The PDK used here is IHP SG13G2 with a modified .lib file: the timing, capacitance and power values were changed, while the .lef, .gds and wire RC files are unchanged. All results below are for the modified .lib, and differ from what the original PDK gives.

--- src/rtl/alu_pkg.sv ---
// Shared ALU definitions: opcodes, controller FSM encoding and default data width.
package alu_pkg;

  localparam int DATA_WIDTH = 16;

  localparam logic [2:0] OP_ADD = 3'b000;
  localparam logic [2:0] OP_SUB = 3'b001;
  localparam logic [2:0] OP_MUL = 3'b010;
  localparam logic [2:0] OP_DIV = 3'b011;
  localparam logic [2:0] OP_NOT = 3'b100;
  localparam logic [2:0] OP_XOR = 3'b101;
  localparam logic [2:0] OP_OR  = 3'b110;
  localparam logic [2:0] OP_AND = 3'b111;

  typedef enum logic [1:0] {
    ST_IDLE = 2'd0,
    ST_EXEC = 2'd1,
    ST_RESP = 2'd2
  } state_t;

endpackage

--- src/rtl/alu_ctrl.sv ---
// Request/response controller for the ALU with a chaining accumulator.
// Optional ALU_CTRL_DIVZERO_EN forces all-ones plus an error flag on divide by zero.
module alu_ctrl #(
  parameter int DATA_WIDTH = alu_pkg::DATA_WIDTH
) (
  input  logic                  clk,
  input  logic                  rst_n,
  input  logic                  req_valid,
  output logic                  req_ready,
  input  logic [2:0]            req_oc,
  input  logic [DATA_WIDTH-1:0] req_a,
  input  logic [DATA_WIDTH-1:0] req_b,
  input  logic                  req_use_acc,
  output logic [2:0]            alu_oc,
  output logic [DATA_WIDTH-1:0] alu_a,
  output logic [DATA_WIDTH-1:0] alu_b,
  input  logic [DATA_WIDTH-1:0] alu_f,
  output logic                  rsp_valid,
  input  logic                  rsp_ready,
  output logic [DATA_WIDTH-1:0] rsp_f,
  output logic                  rsp_err,
  output logic                  busy
);
  import alu_pkg::*;

  state_t                state_q, state_d;
  logic [DATA_WIDTH-1:0] acc;
  logic [DATA_WIDTH-1:0] exec_f;

  always_ff @(posedge clk or negedge rst_n) begin
    if (!rst_n) state_q <= ST_IDLE;
    else        state_q <= state_d;
  end

  always_comb begin
    state_d = state_q;
    case (state_q)
      ST_IDLE: if (req_valid) state_d = ST_EXEC;
      ST_EXEC: state_d = ST_RESP;
      ST_RESP: if (rsp_ready) state_d = ST_IDLE;
      default: state_d = ST_IDLE;
    endcase
  end

  // Handshake outputs decode state only, never the incoming valid/ready.
  assign req_ready = (state_q == ST_IDLE);
  assign rsp_valid = (state_q == ST_RESP);
  assign busy      = (state_q != ST_IDLE);

`ifdef ALU_CTRL_DIVZERO_EN
  logic div_zero;
  assign div_zero = (alu_oc == OP_DIV) && (alu_b == '0);
  assign exec_f   = div_zero ? '1 : alu_f;

  always_ff @(posedge clk or negedge rst_n) begin
    if (!rst_n)                  rsp_err <= 1'b0;
    else if (state_q == ST_EXEC) rsp_err <= div_zero;
  end
`else
  assign exec_f  = alu_f;
  assign rsp_err = 1'b0;
`endif

  always_ff @(posedge clk or negedge rst_n) begin
    if (!rst_n) begin
      alu_oc <= '0;
      alu_a  <= '0;
      alu_b  <= '0;
      acc    <= '0;
      rsp_f  <= '0;
    end else begin
      if (state_q == ST_IDLE && req_valid) begin
        alu_oc <= req_oc;
        alu_a  <= req_use_acc ? acc : req_a;
        alu_b  <= req_b;
      end
      // acc only moves on EXEC->RESP, so a stalled consumer cannot disturb it.
      if (state_q == ST_EXEC) begin
        rsp_f <= exec_f;
        acc   <= exec_f;
      end
    end
  end

endmodule

--- config.mk ---
export PLATFORM = ihp-sg13g2
export DESIGN_NAME = alu_ctrl
export DESIGN_NICKNAME = d
export VERILOG_FILES = /design/src/rtl/alu_pkg.sv /design/src/rtl/alu_ctrl.sv
export SDC_FILE = /design/constraint.sdc
export NUM_CORES = 1
export LEC_CHECK = 0
export ABC_CLOCK_PERIOD_IN_PS = 800
export BUFFER_PORTS_ARGS = -buffer_cell sg13g2_buf_1
export CORE_AREA = 18 18 129 132
export DETAILED_ROUTE_END_ITERATION = 10
export DIE_AREA = 0 0 147 150
export HOLD_SLACK_MARGIN = 0.08
export LIB_FILES = /design/modified/sg13g2_stdcell_typ_1p20V_25C.lib
export MAX_ROUTING_LAYER = Metal4
export PLACE_DENSITY_LB_ADDON = 0.05
export SETUP_SLACK_MARGIN = 0.4
export SLEW_MARGIN = 10
export SYNTH_ARGS = -nofsm -noshare
export SYNTH_HDL_FRONTEND = slang
export SYNTH_SLANG_ARGS = --single-unit
--- constraint.sdc ---
create_clock -name clk -period 0.8 [get_ports clk]
set_input_delay 0.24 -clock clk [delete_from_list [all_inputs] [get_ports clk]]
set_output_delay 0.24 -clock clk [all_outputs]
set_load 0.01 [all_outputs]
--- ihp-sg13g2_excerpts/config.mk ---
# From ihp-sg13g2/config.mk (excerpt)
# A value set with ?= is a default, which the design's own settings replace.
export DONT_USE_CELLS += \
sg13g2_lgcp_1 \
sg13g2_sighold \
sg13g2_slgcp_1 \
sg13g2_dfrbp_2
export IO_PLACER_V ?= Metal2
export IO_PLACER_H ?= Metal3
export CORE_MARGIN ?= 17.5
export PLACE_DENSITY ?= 0.65
export MIN_ROUTING_LAYER    ?= Metal2
export MAX_ROUTING_LAYER    ?= Metal5
--- ihp-sg13g2_excerpts/tech.lef ---
# From ihp-sg13g2/lef/sg13g2_tech.lef (excerpt)
LAYER Metal1
  TYPE ROUTING ;
  DIRECTION HORIZONTAL ;
  PITCH 0.42 ;
  WIDTH 0.16 ;
END Metal1
LAYER Metal2
  TYPE ROUTING ;
  DIRECTION VERTICAL ;
  PITCH 0.48 ;
  WIDTH 0.20 ;
END Metal2
LAYER Metal3
  TYPE ROUTING ;
  DIRECTION HORIZONTAL ;
  PITCH 0.42 ;
  WIDTH 0.20 ;
END Metal3
LAYER Metal4
  TYPE ROUTING ;
  DIRECTION VERTICAL ;
  PITCH 0.48 ;
  WIDTH 0.20 ;
END Metal4
LAYER Metal5
  TYPE ROUTING ;
  DIRECTION HORIZONTAL ;
  PITCH 0.42 ;
  WIDTH 0.20 ;
END Metal5
# From ihp-sg13g2/lef/sg13g2_stdcell.lef (excerpt)
SITE CoreSite
  CLASS CORE ;
  SIZE 0.48 BY 3.78 ;
END CoreSite
--- ihp-sg13g2_excerpts/setRC.tcl ---
# From ihp-sg13g2/setRC.tcl (excerpt)
# Resistance in kohm and capacitance in pF, per um of wire. Final timing uses extracted values instead.
set_layer_rc -layer Metal2 -resistance 2.53519E-03 -capacitance 1.69121E-04
set_layer_rc -layer Metal3 -resistance 1.54329E-03 -capacitance 1.82832E-04
set_layer_rc -layer Metal4 -resistance 6.31424E-04 -capacitance 1.66454E-04
set_layer_rc -layer Metal5 -resistance 6.84051E-04 -capacitance 8.57431E-05
set_wire_rc -signal -resistance 2.07259E-03 -capacitance 1.73072E-04
set_wire_rc -clock -resistance 2.48603E-03 -capacitance 1.44812E-04
--- ihp-sg13g2_excerpts/modified/cells.lib ---
/* Modified .lib (not the original IHP SG13G2 values) */
/* An excerpt, not the whole library; the values are the modified ones that the flow read. It holds,
   for a selection of cell families, the type with the most instances after synthesis of the first
   run. Some cells of the worst setup path after synthesis of the first run are included. Some of
   that path's arcs have their delay table, with only the index points near the path's slews and
   loads. Of an arc's conditions, only those that set its delay on the path are kept. Further tables
   are examples, with their first few index points only. Everything else is left out. */
/* /design/modified/sg13g2_stdcell_typ_1p20V_25C.lib (modified) */
library (sg13g2_stdcell_typ_1p20V_25C) {
  delay_model : table_lookup;
  capacitive_load_unit (1,pf);
  leakage_power_unit : "1pW";
  time_unit : "1ns";
  voltage_unit : "1V";
  nom_voltage : 1.2;
  power_lut_template (POWER_7x7ds1) {
    variable_1 : input_transition_time;
    variable_2 : total_output_net_capacitance;
  }
  lu_table_template (TIMING_DELAY_7x7ds1) {
    variable_1 : input_net_transition;
    variable_2 : total_output_net_capacitance;
  }
  power_lut_template (passive_POWER_7x1ds1) {
    variable_1 : input_transition_time;
  }
  cell (sg13g2_a21o_1) {
    area : 12.7008;
    cell_leakage_power : 169.377;
    pin (X) {
      direction : "output";
      function : "((A1*A2)+B1)";
      timing () {
        related_pin : "A1";
        timing_sense : positive_unate;
        timing_type : combinational;
        cell_rise (TIMING_DELAY_7x7ds1) {
          index_1 ("0.0186, 0.0966");
          index_2 ("0.001, 0.0234, 0.039");
          values ( \
            "0.0492689, 0.0923906, 0.119239", \
            "0.0711522, 0.11435, 0.141185" \
          );
        }
      }
    }
    pin (A1) {
      direction : "input";
      capacitance : 0.0032611;
      rise_capacitance : 0.00325198;
      fall_capacitance : 0.00327023;
    }
    pin (A2) {
      direction : "input";
      capacitance : 0.00336881;
      rise_capacitance : 0.00342167;
      fall_capacitance : 0.00331594;
    }
    pin (B1) {
      direction : "input";
      capacitance : 0.00315796;
      rise_capacitance : 0.00323515;
      fall_capacitance : 0.00308077;
    }
  }
  cell (sg13g2_buf_16) {
    area : 45.36;
    cell_leakage_power : 1801.01;
    pin (X) {
      direction : "output";
      function : "A";
      internal_power () {
        related_pin : "A";
        rise_power (POWER_7x7ds1) {
          index_1 ("0.0186, 0.0966, 0.174");
          index_2 ("0.001, 0.3744, 0.624");
          values ( \
            "0.101814, 0.113302, 0.114068", \
            "0.100213, 0.108187, 0.110833", \
            "0.101844, 0.106439, 0.107231" \
          );
        }
      }
    }
    pin (A) {
      direction : "input";
      capacitance : 0.0240404;
      rise_capacitance : 0.0244435;
      fall_capacitance : 0.0236372;
    }
  }
  cell (sg13g2_buf_4) {
    area : 14.5152;
    pin (X) {
      direction : "output";
      function : "A";
      timing () {
        related_pin : "A";
        timing_sense : positive_unate;
        timing_type : combinational;
        cell_rise (TIMING_DELAY_7x7ds1) {
          index_1 ("0.0186, 0.0966, 0.174");
          index_2 ("0.001, 0.0936");
          values ( \
            "0.0829094, 0.171372", \
            "0.131698, 0.221544", \
            "0.166221, 0.258961" \
          );
        }
      }
    }
    pin (A) {
      direction : "input";
      capacitance : 0.00522003;
      rise_capacitance : 0.00544147;
      fall_capacitance : 0.00499861;
    }
  }
  cell (sg13g2_buf_8) {
    area : 23.5872;
    pin (X) {
      direction : "output";
      function : "A";
      timing () {
        related_pin : "A";
        timing_sense : positive_unate;
        timing_type : combinational;
        cell_rise (TIMING_DELAY_7x7ds1) {
          index_1 ("0.0186, 0.0966");
          index_2 ("0.001, 0.1872");
          values ( \
            "0.0653684, 0.150592", \
            "0.109604, 0.196203" \
          );
        }
      }
    }
    pin (A) {
      direction : "input";
      capacitance : 0.0120777;
      rise_capacitance : 0.0122795;
      fall_capacitance : 0.011876;
    }
  }
  cell (sg13g2_dfrbpq_1) {
    area : 48.9888;
    cell_leakage_power : 908.718;
    pin (Q) {
      direction : "output";
      function : "IQ";
      timing () {
        related_pin : "CLK";
        timing_sense : non_unate;
        timing_type : rising_edge;
        cell_rise (TIMING_DELAY_7x7ds1) {
          index_1 ("0.0186, 0.0966, 0.174");
          index_2 ("0.001, 0.0234");
          values ( \
            "0.112545, 0.15952", \
            "0.139596, 0.186985", \
            "0.158077, 0.20538" \
          );
        }
      }
    }
    pin (CLK) {
      direction : "input";
      capacitance : 0.00285277;
      rise_capacitance : 0.00305843;
      fall_capacitance : 0.00261283;
      internal_power () {
        rise_power (passive_POWER_7x1ds1) {
          index_1 ("0.0186, 0.0966, 0.174");
          values ( \
            "0.0086165, 0.00831519, 0.00833578" \
          );
        }
      }
    }
    pin (D) {
      direction : "input";
      capacitance : 0.00146221;
      rise_capacitance : 0.00145182;
      fall_capacitance : 0.00147261;
    }
    pin (RESET_B) {
      direction : "input";
      capacitance : 0.00523926;
      rise_capacitance : 0.00524949;
      fall_capacitance : 0.00523073;
    }
    ff (IQ,IQN) {
      clear : "RESET_B'";
      clocked_on : "CLK";
      next_state : "D";
    }
  }
  cell (sg13g2_inv_1) {
    area : 5.4432;
    cell_leakage_power : 66.7834;
    pin (Y) {
      direction : "output";
      function : "!(A)";
      timing () {
        related_pin : "A";
        timing_sense : negative_unate;
        timing_type : combinational;
        cell_rise (TIMING_DELAY_7x7ds1) {
          index_1 ("0.0186, 0.0966");
          index_2 ("0.001, 0.0234");
          values ( \
            "0.0152179, 0.0628237", \
            "0.0294767, 0.0942605" \
          );
        }
      }
    }
    pin (A) {
      direction : "input";
      capacitance : 0.00401443;
      rise_capacitance : 0.00408688;
      fall_capacitance : 0.00394199;
    }
  }
  cell (sg13g2_mux2_1) {
    area : 18.144;
    cell_leakage_power : 401.533;
    pin (X) {
      direction : "output";
      function : "(!S*A0)+(S*A1)";
      timing () {
        related_pin : "A0";
        timing_sense : positive_unate;
        timing_type : combinational;
        cell_fall (TIMING_DELAY_7x7ds1) {
          index_1 ("0.0186, 0.0966, 0.174");
          index_2 ("0.001, 0.0234");
          values ( \
            "0.0690016, 0.121847", \
            "0.0914359, 0.145056", \
            "0.108432, 0.163662" \
          );
        }
      }
      timing () {
        related_pin : "S";
        timing_sense : negative_unate;
        timing_type : combinational;
        when : "(A0 * !A1)";
        cell_fall (TIMING_DELAY_7x7ds1) {
          index_1 ("0.0186, 0.0966, 0.174");
          index_2 ("0.001, 0.0234");
          values ( \
            "0.098411, 0.145326", \
            "0.122114, 0.168978", \
            "0.137219, 0.183999" \
          );
        }
      }
      internal_power () {
        related_pin : "S";
        rise_power (POWER_7x7ds1) {
          index_1 ("0.0186, 0.0966, 0.174");
          index_2 ("0.001, 0.0234, 0.039");
          values ( \
            "0.0087137, 0.00907908, 0.00910548", \
            "0.00862601, 0.00897286, 0.00902892", \
            "0.00859606, 0.00887494, 0.00893408" \
          );
        }
      }
    }
    pin (A0) {
      direction : "input";
      capacitance : 0.00328105;
      rise_capacitance : 0.00333115;
      fall_capacitance : 0.00323093;
    }
    pin (A1) {
      direction : "input";
      capacitance : 0.00340384;
      rise_capacitance : 0.00345374;
      fall_capacitance : 0.00335394;
    }
    pin (S) {
      direction : "input";
      capacitance : 0.00595937;
      rise_capacitance : 0.00601398;
      fall_capacitance : 0.00590476;
    }
  }
  cell (sg13g2_nand2_2) {
    area : 10.8864;
    cell_leakage_power : 179.866;
    pin (Y) {
      direction : "output";
      function : "!(A*B)";
      timing () {
        related_pin : "A";
        timing_sense : negative_unate;
        timing_type : combinational;
        cell_rise (TIMING_DELAY_7x7ds1) {
          index_1 ("0.0186, 0.0966");
          index_2 ("0.001, 0.0468, 0.078");
          values ( \
            "0.0143114, 0.0606852, 0.0910462", \
            "0.0272803, 0.0905464, 0.121961" \
          );
        }
      }
    }
    pin (A) {
      direction : "input";
      capacitance : 0.00810785;
      rise_capacitance : 0.00824212;
      fall_capacitance : 0.00797359;
    }
    pin (B) {
      direction : "input";
      capacitance : 0.00828404;
      rise_capacitance : 0.00863085;
      fall_capacitance : 0.00793723;
    }
  }
  cell (sg13g2_nor2b_2) {
    area : 12.7008;
    cell_leakage_power : 208.079;
    pin (Y) {
      direction : "output";
      function : "!(A+!B_N)";
      timing () {
        related_pin : "A";
        timing_sense : negative_unate;
        timing_type : combinational;
        cell_rise (TIMING_DELAY_7x7ds1) {
          index_1 ("0.0186, 0.0966");
          index_2 ("0.001, 0.0468, 0.078");
          values ( \
            "0.0304147, 0.165249, 0.254521", \
            "0.0507922, 0.200221, 0.289631" \
          );
        }
      }
    }
    pin (A) {
      direction : "input";
      capacitance : 0.00867762;
      rise_capacitance : 0.00891681;
      fall_capacitance : 0.00843845;
    }
    pin (B_N) {
      direction : "input";
      capacitance : 0.00410112;
      rise_capacitance : 0.00416928;
      fall_capacitance : 0.00403296;
    }
  }
  cell (sg13g2_tielo) {
    area : 7.2576;
    cell_leakage_power : 49.7493;
    pin (L_LO) {
      direction : "output";
      function : "0";
    }
  }
}
# results with the modified .lib
[The excerpt's cells in the synthesized netlist of the first run]
Instances and area
  mux2_1: number 61, area 1106.8 um^2
  dfrbpq_1: number 53, area 2596.4 um^2
  buf_16: number 4, area 181.4 um^2
  buf_8: number 3, area 70.8 um^2
  inv_1: number 3, area 16.3 um^2
  buf_4: number 1, area 14.5 um^2
  a21o_1: number 1, area 12.7 um^2
  nor2b_2: number 1, area 12.7 um^2
  nand2_2: number 1, area 10.9 um^2
  tielo: number 1, area 7.3 um^2
  other types (4): number 9, area 147.0 um^2
  all cells: number 138, area 4176.7 um^2

[Cell delays on the worst setup path before layout of the first run]
No wires, ideal clock.
Launch
  path type: input to register
  arrival at the input port: 0.2400 ns
Arcs
  buf_4: pins A to X, edges rise to rise, input transition 0.0000 ns, load 0.0484 pF, arc delay 0.1164 ns
  buf_8: pins A to X, edges rise to rise, input transition 0.0744 ns, load 0.0601 pF, arc delay 0.1244 ns
  mux2_1: pins S to X, edges rise to fall, input transition 0.0527 ns, load 0.0032 pF, arc delay 0.1134 ns
  mux2_1: pins A0 to X, edges fall to fall, input transition 0.0258 ns, load 0.0015 pF, arc delay 0.0722 ns
At the end point
  arrival: 0.6664 ns
  required time: 0.7146 ns
  slack: 0.0483 ns

# results with the modified .lib
==> flow_summary_export.csv, run 1 <==
group,metric,value,unit
synthesis,netlist_area,0.00418,mm²
timing,relSlewSlack,0.925,
grt,busiest_layer,"Metal2",
floorplanning,tap_cells,0,
timing,period_minus_slack,991,ps
pwr,peakVddDrop,12.6,mV
grt,grt_pass1_vias,1934,
synthesis,synthMostInstantiatedCell,"mux2_1",
grt,grtUsagemetal2,0.143,
synthesis,synth_top_area_cell,"dfrbpq_1",
drt,dr_total_vias,1602,
synthesis,synth.distinct_cells,14,
drt,drc,0,
cells_and_area,finalInstanceArea,0.00677,mm²
cells_and_area,drive_gt1_frac,0.459,
drt,wl_per_cell,29.2,µm
timing,hold_viol_final,0,
grt,grt_overflow_total,0,
floorplanning,die_x,147,µm
timing,worst_hold_slack,93.3,ps
timing,tightest_slew,189,ps
synthesis,ys_ff_latch,53,
synthesis,ys.flop_type,"dfrbpq_1",
synthesis,yosys_warnings,1,
grt,use_metal3,0.0980,
timing,finalMaxSlewViolations,0,
grt,grt_pass1_wl,13.9,mm
clock_network,tritoncts,"built",
place,placed_area,0.00503,mm²
drt,drtIter0Drc,30,
timing,setup_viol,39,
floorplanning,io_pins,111,
grt,grt_max_degree,9,
floorplanning,dieArea,0.0221,mm²
clock_network,numCtsBuffers,9,
setup_path,startpoint_type,"flip-flop",
clock_network,cts.sinks,53,
job,maxCapViolCount,0,
grt,grt_usage,0.0820,
drt,drt_first_pass_iters,4,
place,io_buffers,109,
place,place_worst_setup_slack,-66.7,ps
cells_and_area,syn2layout_area_growth,62.2,%
drt,viasPerCell,4.87,
grt,antenna_found_initial,0,
floorplanning,core,0.0121,mm²
timing,timing.final.crit_share,1.24,
timing,fmax,1010,MHz
synthesis,synth_commonest_cells,"61 x mux2_1, 53 x dfrbpq_1, 6 x mux2_2",
worst_hold_path,hold_class,"in2reg",
place,routabilityCongestion,0.692,
clock_network,cts_max_level,3,
place,hpwlAfterDp,7.02,mm
cells_and_area,antenna_cells,0,
timing,drv_fanout,0,
drt,postRouteAntennaNets,0,
synthesis,synth_area_per_cell,30.3,µm²
outcome,violations,"negative setup slack",
synthesis,synth_area_leaders,"dfrbpq_1 62%, mux2_1 26%, buf_16 4.3%",
clock_network,clk_latency,300,ps
timing,fin_skew,4.89,ps
synthesis,synth_nets,194,
cells_and_area,fin_cells,329,
pwr,power-per-cell-area,1980,mW/mm²
floorplanning,initial_core_util,0.345,
pwr,p_leak,416,nW
clock_network,cts_max_path_buffers,2,
cells_and_area,nets,380,
floorplanning,num_rows,29,
timing,rsz0062_at_grt,"true",
synthesis,synth_top_area_share,0.622,
setup_path,crit_path_end_kind,"primary output",
timing,worst_slack,-191,ps
setup_path,required,560,ps
clock_network,ctsRootBufferMaster,"buf_4",
floorplanning,fp.dieH,150,µm
setup_path,worstPathArrival,750,ps
synthesis,seq_area_frac_synth,0.622,
outcome,outcome,"complete, but fails checks",
synthesis,syn_inst,138,
clock_network,clkTransAtPathRegs,70,ps
setup_path,critical_path_class,"reg2out",
place,place_inst,265,
grt,grt_util_metal4,0,
setup_path,cp_max_fo,3,
drt,finalWirelength,9.60,mm
[worst max-delay path, stage by stage, from the launching register on]
cell,delay [ps]
dfrbpq_2,150
nor2_2,80
buf_2,120
inv_2,20
buf_2,90
[state kept, by name, summed over array words and instances (netlist names)]
register and count:
state_q 2, alu_b 16, alu_oc 3, alu_a 16, rsp_f 16
[worst paths after layout]
path / start / to / slack [ps] / cells past startpoint
setup / recovery: state_q[1]$_DFFE_PN0P_ / busy / -190 / 4
hold / removal: req_b[2] / alu_b[2]$_DFFE_PN0P_ / 90 / 2
setup reg to reg: state_q[1]$_DFFE_PN0P_ / alu_b[10]$_DFFE_PN0P_ / -100 / 7
hold reg to reg: alu_b[0]$_DFFE_PN0P_ / alu_b[0]$_DFFE_PN0P_ / 240 / 1
max in group asynchronous: rst_n / alu_a[9]$_DFFE_PN0P_ / 410 / 3
min in group asynchronous: rst_n / rsp_f[10]$_DFFE_PN0P_ / 240 / 2
[metal layers]
metal | share of wire | up-vias | wire (µm)
Metal1 | - | 914 | -
Metal2 | 0.54 | 686 | 5220
Metal3 | 0.45 | 2 | 4330
Metal4 | 0.0045 | 0 | 43
Metal5 | 0 | - | 0
[cell families after synthesis]
family | share of synthesized area
multiplexers | 0.294
AO/OA/AOI/OAI | 0.00304
buffers and inverters | 0.0695
other | 0.00174
AND/OR/NAND/NOR | 0.0104
flip-flops | 0.622
[cell type report]
cell class,instances,area [µm²]
Sequential cell,53,2670
Inverter,3,23.6
Clock buffer,16,181
Tie cell,1,7.26
Timing Repair Buffer,184,2600
Fill cell,647,5330
Multi-Input combinational cell,72,1290
[layout by cell type (no fill, tap or decap)]
cell and n:
buf_1 104, dfrbpq_2 43, dfrbpq_1 10, nor2b_2 2
nor2_2 1, buf_2 19, mux2_2 6, nand2_2 1
buf_8 61, inv_4 1, a21o_1 1, tielo 1
inv_2 1, buf_4 10, buf_16 6, inv_1 1
mux2_1 61
[repair_timing]
item	in CTS	in global routing
hold endpoints to repair	10	24
pin swaps	1	1
setup endpoints to repair	157	118
resized for setup	136	46
setup buffers	37	11
[where the power goes]
| part | total [mW] | switching [mW] | internal (mW) |
|---|---|---|---|
| clock | 1.34 | 0.630 | 0.711 |
| combinational | 6.90 | 1.70 | 5.20 |
| sequential | 5.18 | 0.820 | 4.36 |
[through the flow]
| stage | TNS (ps) | utilization | power [mW] |
|---|---|---|---|
| global placement | -1410 | 0.416 | 8.07 |
| floorplan | 0 | - | 6.93 |
| global route | -6180 | 0.560 | 14.0 |
| detailed placement | -1560 | 0.416 | 8.07 |
| finish | -3530 | 0.560 | 13.4 |
| CTS | -918 | 0.519 | 12.3 |
Power figures use the tool's default switching activity.
==> inputs of run 2 (changes only) <==
Settings changed: CORE_AREA 18 18 129 132 to 22 22 133 136, DIE_AREA 0 0 147 150 to 0 0 155 158.
# results with the modified .lib
==> run 2 against run 1 <==
The flow still finishes with violations (negative setup slack). Sequential power shrank 0.8%. Final cell count is the same. Maximum frequency grew 8.1%. Global-route usage shrank 0.73 points. First-iteration DRC count shrank 23%. Hold slack lost 7.4 ps. Core utilization shrank 1.7 points. Die area grew 11%. Flip-flop and latch count is the same. Via count shrank 2.7%. Sequential share of layout area grew 1.0 points. Clock power is essentially flat. Critical endpoint is now rsp_valid.
==> flow_summary_export.csv, run 2 (synthesized netlist as in run 1, its figures left out) <==
group,metric,value,unit
outcome,outcome,"complete, but fails checks",
outcome,violations,"negative setup slack",
pwr,power-per-cell-area,2000,mW/mm²
cells_and_area,utilization,0.543,
grt,grt_overflow_total,0,
pwr,p_int,10.1,mW
setup_path,startpoint_type,"flip-flop",
grt,grt_pass1_wl,13.7,mm
place,io_buffers,109,
drt,metal3_length,4.14,mm
grt,grt_usage,0.0748,
drt,metal4_length,0,µm
cells_and_area,layout_common_cells,"113 x buf_1, 61 x mux2_1, 55 x buf_8",
clock_network,cts_max_path_buffers,2,
cells_and_area,fillers,670,
timing,setup_viol,36,
setup_path,cp_max_fo,3,
drt,drtIter0Drc,23,
pwr,p_sw,3.09,mW
place,place_worst_setup_slack,-35.9,ps
pwr,switching_share,0.235,
cells_and_area,layout_commonest_cell,"buf_1",
drt,viasPerCell,4.74,
place,place_inst,263,
clock_network,clk_latency,310,ps
drt,postRouteAntennaNets,0,
pwr,comb_power_share,0.507,
floorplanning,tap_cells,0,
setup_path,critical_path_class,"reg2out",
timing,period_minus_slack,917,ps
timing,rsz0062_at_grt,"true",
setup_path,required,560,ps
floorplanning,core,0.0122,mm²
timing,fin_skew,7.25,ps
clock_network,cts.sinks,53,
cells_and_area,finalInstanceArea,0.00660,mm²
drt,wl_metal2,5.49,mm
place,hpwlAfterDp,7.31,mm
job,maxCapViolCount,0,
clock_network,tritoncts,"built",
setup_path,crit_path_end_kind,"primary output",
cells_and_area,antenna_cells,0,
worst_hold_path,hold_class,"in2reg",
cells_and_area,nets,380,
timing,relSlewSlack,0.941,
clock_network,ctsRootBufferMaster,"buf_4",
grt,grt_max_degree,9,
timing,tns,-1920,ps
clock_network,clkTransAtPathRegs,60,ps
timing,worst_hold_slack,85.8,ps
cells_and_area,fin_cells,329,
pwr,pwr-share-clk,0.103,
cells_and_area,top_regs,"alu_a x16, alu_b x16, rsp_f x16",
grt,grt_pass1_vias,1814,
floorplanning,io_pins,111,
timing,tightest_slew,148,ps
pwr,pwr-share-seq,0.391,
clock_network,cts_max_level,3,
floorplanning,initial_core_util,0.344,
pwr,p_leak,421,nW
grt,antenna_found_initial,0,
timing,hold_viol_final,0,
clock_network,numCtsBuffers,9,
floorplanning,die_x,155,µm
pwr,total_power,13.2,mW
floorplanning,num_rows,29,
timing,finalMaxSlewViolations,0,
drt,wl_per_cell,29.3,µm
setup_path,worstPathArrival,680,ps
drt,drt_first_pass_iters,3,
drt,finalWirelength,9.64,mm
drt,dr_total_vias,1559,
timing,drv_fanout,0,
timing,worst_slack,-117,ps
cells_and_area,drive_gt1_frac,0.422,
floorplanning,dieArea,0.0245,mm²
cells_and_area,syn2layout_area_growth,57.9,%
timing,timing.final.crit_share,1.15,
drt,drc,0,
place,placed_area,0.00513,mm²
pwr,peakVddDrop,14.6,mV
place,routabilityCongestion,0.695,
timing,fmax,1090,MHz
floorplanning,fp.dieH,158,µm
-- run 2: changes by cell type in the layout (fill, tap and decap cells not counted), moves of 2 or more --
cell      previous run  this run
buf_1              104       113
buf_8               61        55
buf_16               6         4
buf_2               19        17
dfrbpq_1            10        12
dfrbpq_2            43        41
-- run 2: routing by layer --
metal   vias to the layer above  share of wire  GRT usage
Metal2                      654           0.57      0.135
Metal4                        0              0          0
Metal3                        0           0.43     0.0858
Metal1                      905              -          -
Metal5                        -              0          -
-- run 2: worst paths after layout --
kind                                        startpoint                     to  slack (ps)  cells after the start
min in group asynchronous                        rst_n  rsp_f[12]$_DFFE_PN0P_         250                      2
worst min-delay path                          req_b[5]   alu_b[5]$_DFFE_PN0P_          90                      2
worst max register to register  state_q[1]$_DFFE_PN0P_   alu_b[3]$_DFFE_PN0P_         -60                      6
worst max-delay path            state_q[1]$_DFFE_PN0P_              rsp_valid        -120                      2
worst min register to register   alu_oc[2]$_DFFE_PN0P_  alu_oc[2]$_DFFE_PN0P_         230                      1
max in group asynchronous                        rst_n  alu_a[11]$_DFFE_PN0P_         400                      3
-- run 2: repair_timing --
action / in CTS / in global routing
resized for setup: 124 / 27
setup buffers: 39 / 11
pin swaps: 1 / 1
hold endpoints to repair: 15 / 26
endpoints found under the setup margin: 155 / 107
-- run 2: worst max-delay path: stages (launching register included) --
cell and delay, ps:
dfrbpq_2 150, nor2b_2 110, buf_2 110
-- run 2: final cells by class --
| cell class | count | area (µm²) | area share |
|---|---|---|---|
| flip-flops and latches | 53 | 2670 | 0.405 |
| repair buffers | 184 | 2430 | 0.369 |
| multi-input cells | 72 | 1290 | 0.195 |
| clock buffers | 16 | 181 | 0.0275 |
| inverters | 3 | 18.1 | 0.00275 |
| tie cells | 1 | 7.26 | 0.00110 |
-- run 2: power groups by stage --
| stage | Sequential (mW) | Combinational, mW | Clock [mW] |
|---|---|---|---|
| finish | 5.14 | 6.67 | 1.35 |
| global route | 5.25 | 7.05 | 1.48 |
| CTS | 5.00 | 5.99 | 1.38 |
| detailed placement | 4.80 | 3.46 | 0 |
| global placement | 4.81 | 3.44 | 0 |
| floorplan | 4.95 | 1.98 | 0 |
==> inputs of run 3 (changes only) <==
Settings changed: ABC_AREA set to 1, CELL_PAD_IN_SITES_DETAIL_PLACEMENT set to 1, CELL_PAD_IN_SITES_GLOBAL_PLACEMENT set to 2, CORE_AREA 22 22 133 136 to 22 22 151 154, DIE_AREA 0 0 155 158 to 0 0 173 176.
# results with the modified .lib
==> run 3 against run 2 <==
The flow still finishes with violations (negative setup slack). Global-route usage down 0.13 points. Hold slack worse by 30 ps. Synthesized cell count increased by 92%. Combinational power up 19%. Largest cell class is now non-clock buffers.
==> flow_summary_export.csv, run 3 <==
group,metric,value,unit
setup_path,worstPathArrival,660,ps
synthesis,synth_top_area_share,0.591,
setup_path,path_cells,"nor2_2, inv_1, buf_2",
cells_and_area,antenna_cells,0,
cells_and_area,fillers,1153,
floorplanning,io_pins,111,
synthesis,seq_area_frac_synth,0.591,
place,io_buffers,109,
grt,grt_pass1_vias,2588,
drt,drt_first_pass_iters,4,
cells_and_area,drive_gt1_frac,0.351,
pwr,p_leak,587,nW
cells_and_area,finalInstanceArea,0.00739,mm²
drt,postRouteAntennaNets,0,
setup_path,max_stage_delay,160,ps
setup_path,crit_family,"flip-flops",
worst_hold_path,hold_class,"in2reg",
synthesis,ys.flop_type,"dfrbpq_1",
timing,finalMaxSlewViolations,0,
grt,grt_pass1_wl,17.5,mm
timing,drv_fanout,0,
timing,tightest_slew,199,ps
grt,grt_max_degree,9,
timing,fmax,1110,MHz
floorplanning,dieArea,0.0304,mm²
timing,worst_slack,-104,ps
setup_path,path_buf_inv,2,
place,hpwlAfterDp,8.86,mm
grt,grt_util_metal4,0,
pwr,p_sw,3.75,mW
timing,period_minus_slack,904,ps
outcome,outcome,"complete, but fails checks",
synthesis,synth_area_per_cell,16.6,µm²
grt,grtUsagemetal2,0.127,
clock_network,cts_max_level,3,
drt,dr_total_vias,2197,
pwr,pwr-share-clk,0.088,
outcome,violations,"negative setup slack",
timing,rsz0062_at_grt,"true",
job,maxCapViolCount,0,
drt,drtIter0Drc,49,
drt,finalWirelength,11.5,mm
grt,grt_usage,0.0735,
setup_path,crit_slowest_cell,"dfrbpq_2",
synthesis,synth_nets,321,
clock_network,clkTransAtPathRegs,60,ps
drt,drc,0,
synthesis,synth_area_leaders,"dfrbpq_1 59%, nand2_1 11%, o21ai_1 11%",
timing,fin_skew,3.52,ps
floorplanning,initial_core_util,0.266,
synthesis,synth_commonest_cells,"69 x nand2_1, 53 x dfrbpq_1, 52 x o21ai_1",
drt,wl_per_cell,24.6,µm
floorplanning,num_rows,34,
floorplanning,die_x,173,µm
cells_and_area,layout_common_cells,"119 x buf_1, 58 x buf_8, 57 x nand2_1",
place,place_worst_setup_slack,-76.4,ps
place,placed_area,0.00541,mm²
synthesis,synthMostInstantiatedCell,"nand2_1",
synthesis,synth.distinct_cells,12,
pwr,comb_power_share,0.555,
place,routabilityCongestion,0.686,
timing,relSlewSlack,0.920,
timing,timing.final.crit_share,1.13,
clock_network,ctsRootBufferMaster,"buf_4",
clock_network,numCtsBuffers,9,
setup_path,required,560,ps
cells_and_area,top_regs,"alu_a x16, alu_b x16, rsp_f x16",
grt,busiest_layer,"Metal2",
clock_network,tritoncts,"built",
drt,viasPerCell,4.70,
setup_path,critical_path_class,"reg2out",
synthesis,synth_top_area_cell,"dfrbpq_1",
pwr,p_int,10.5,mW
grt,grt_overflow_total,0,
cells_and_area,layout_commonest_cell,"buf_1",
synthesis,ys_ff_latch,53,
pwr,peakVddDrop,56.8,mV
pwr,switching_share,0.264,
cells_and_area,nets,522,
clock_network,cts.sinks,53,
setup_path,crit_path_end_kind,"primary output",
timing,setup_viol,3,
synthesis,netlist_area,0.00439,mm²
synthesis,syn_inst,265,
clock_network,clk_latency,310,ps
pwr,power-per-cell-area,1930,mW/mm²
cells_and_area,syn2layout_area_growth,68.3,%
floorplanning,tap_cells,0,
setup_path,cp_max_fo,3,
grt,antenna_found_initial,0,
timing,hold_viol_final,0,
floorplanning,core,0.0165,mm²
clock_network,cts_max_path_buffers,2,
pwr,pwr-share-seq,0.356,
synthesis,yosys_warnings,1,
grt,use_metal3,0.0886,
setup_path,startpoint_type,"flip-flop",
floorplanning,fp.dieH,176,µm
## run 3: worst paths after layout
path | startpoint | end | slack (ps) | cells after the start
setup / recovery | state_q[0]$_DFFE_PN0P_ | busy | -100 | 3
hold / removal | rsp_ready | state_q[1]$_DFFE_PN0P_ | 60 | 2
setup reg to reg | state_q[1]$_DFFE_PN0P_ | alu_b[13]$_DFFE_PN0P_ | 30 | 6
hold reg to reg | alu_b[13]$_DFFE_PN0P_ | alu_b[13]$_DFFE_PN0P_ | 220 | 2
max in group asynchronous | rst_n | alu_b[5]$_DFFE_PN0P_ | 420 | 3
min in group asynchronous | rst_n | rsp_f[13]$_DFFE_PN0P_ | 240 | 2
## run 3: stage by stage
stage               setup TNS, ps  hold WS (ps)   util  cells  power [mW]
finish                       -288          55.8  0.447    467        14.2
global placement            -2540           197  0.327    398        8.22
global route                -2790          35.2  0.447    467        15.0
floorplan                       0           206      -    265        6.77
CTS                          -791          41.8  0.427    457        13.5
detailed placement          -2620           199  0.327    398        8.27
## run 3: timing repair
item                                    in CTS  in global routing
pin swaps                                    5                 14
setup buffers                               47                 10
endpoints found under the setup margin     151                107
endpoints found under the hold margin       36                 36
gates resized for setup                    165                 37
## run 3: cells by family after synthesis
| logic type | count (synthesis) | share of synthesized area |
|---|---|---|
| buffers and inverters | 56 | 0.116 |
| AOI/OAI and AO/OA | 52 | 0.107 |
| and+or+nand+nor | 103 | 0.184 |
| other | 1 | 0.00165 |
| DFF | 53 | 0.591 |
## run 3: per-layer routing
metal   routed length [µm]  vias up
Metal5                   0        -
Metal2                6260      934
Metal1                   -     1261
Metal4                   6        0
Metal3                5240        2
## run 3: power groups by stage
stage / Combinational, mW / Clock, mW / Sequential, mW
after floorplan: 1.88 / 0 / 4.89
after global placement: 3.47 / 0 / 4.75
after detailed placement: 3.51 / 0 / 4.77
after CTS: 7.19 / 1.33 / 4.96
after global routing: 8.44 / 1.44 / 5.18
final: 7.91 / 1.26 / 5.07
## run 3: final cells by class
type	count	area (µm²)	share of cell area
flip-flops and latches	53	2680	0.363
tie cells	1	7.26	0.000982
clock buffers	12	152	0.0206
multi-input cells	155	1330	0.179
repair buffers	205	2990	0.405
inverters	41	232	0.0314
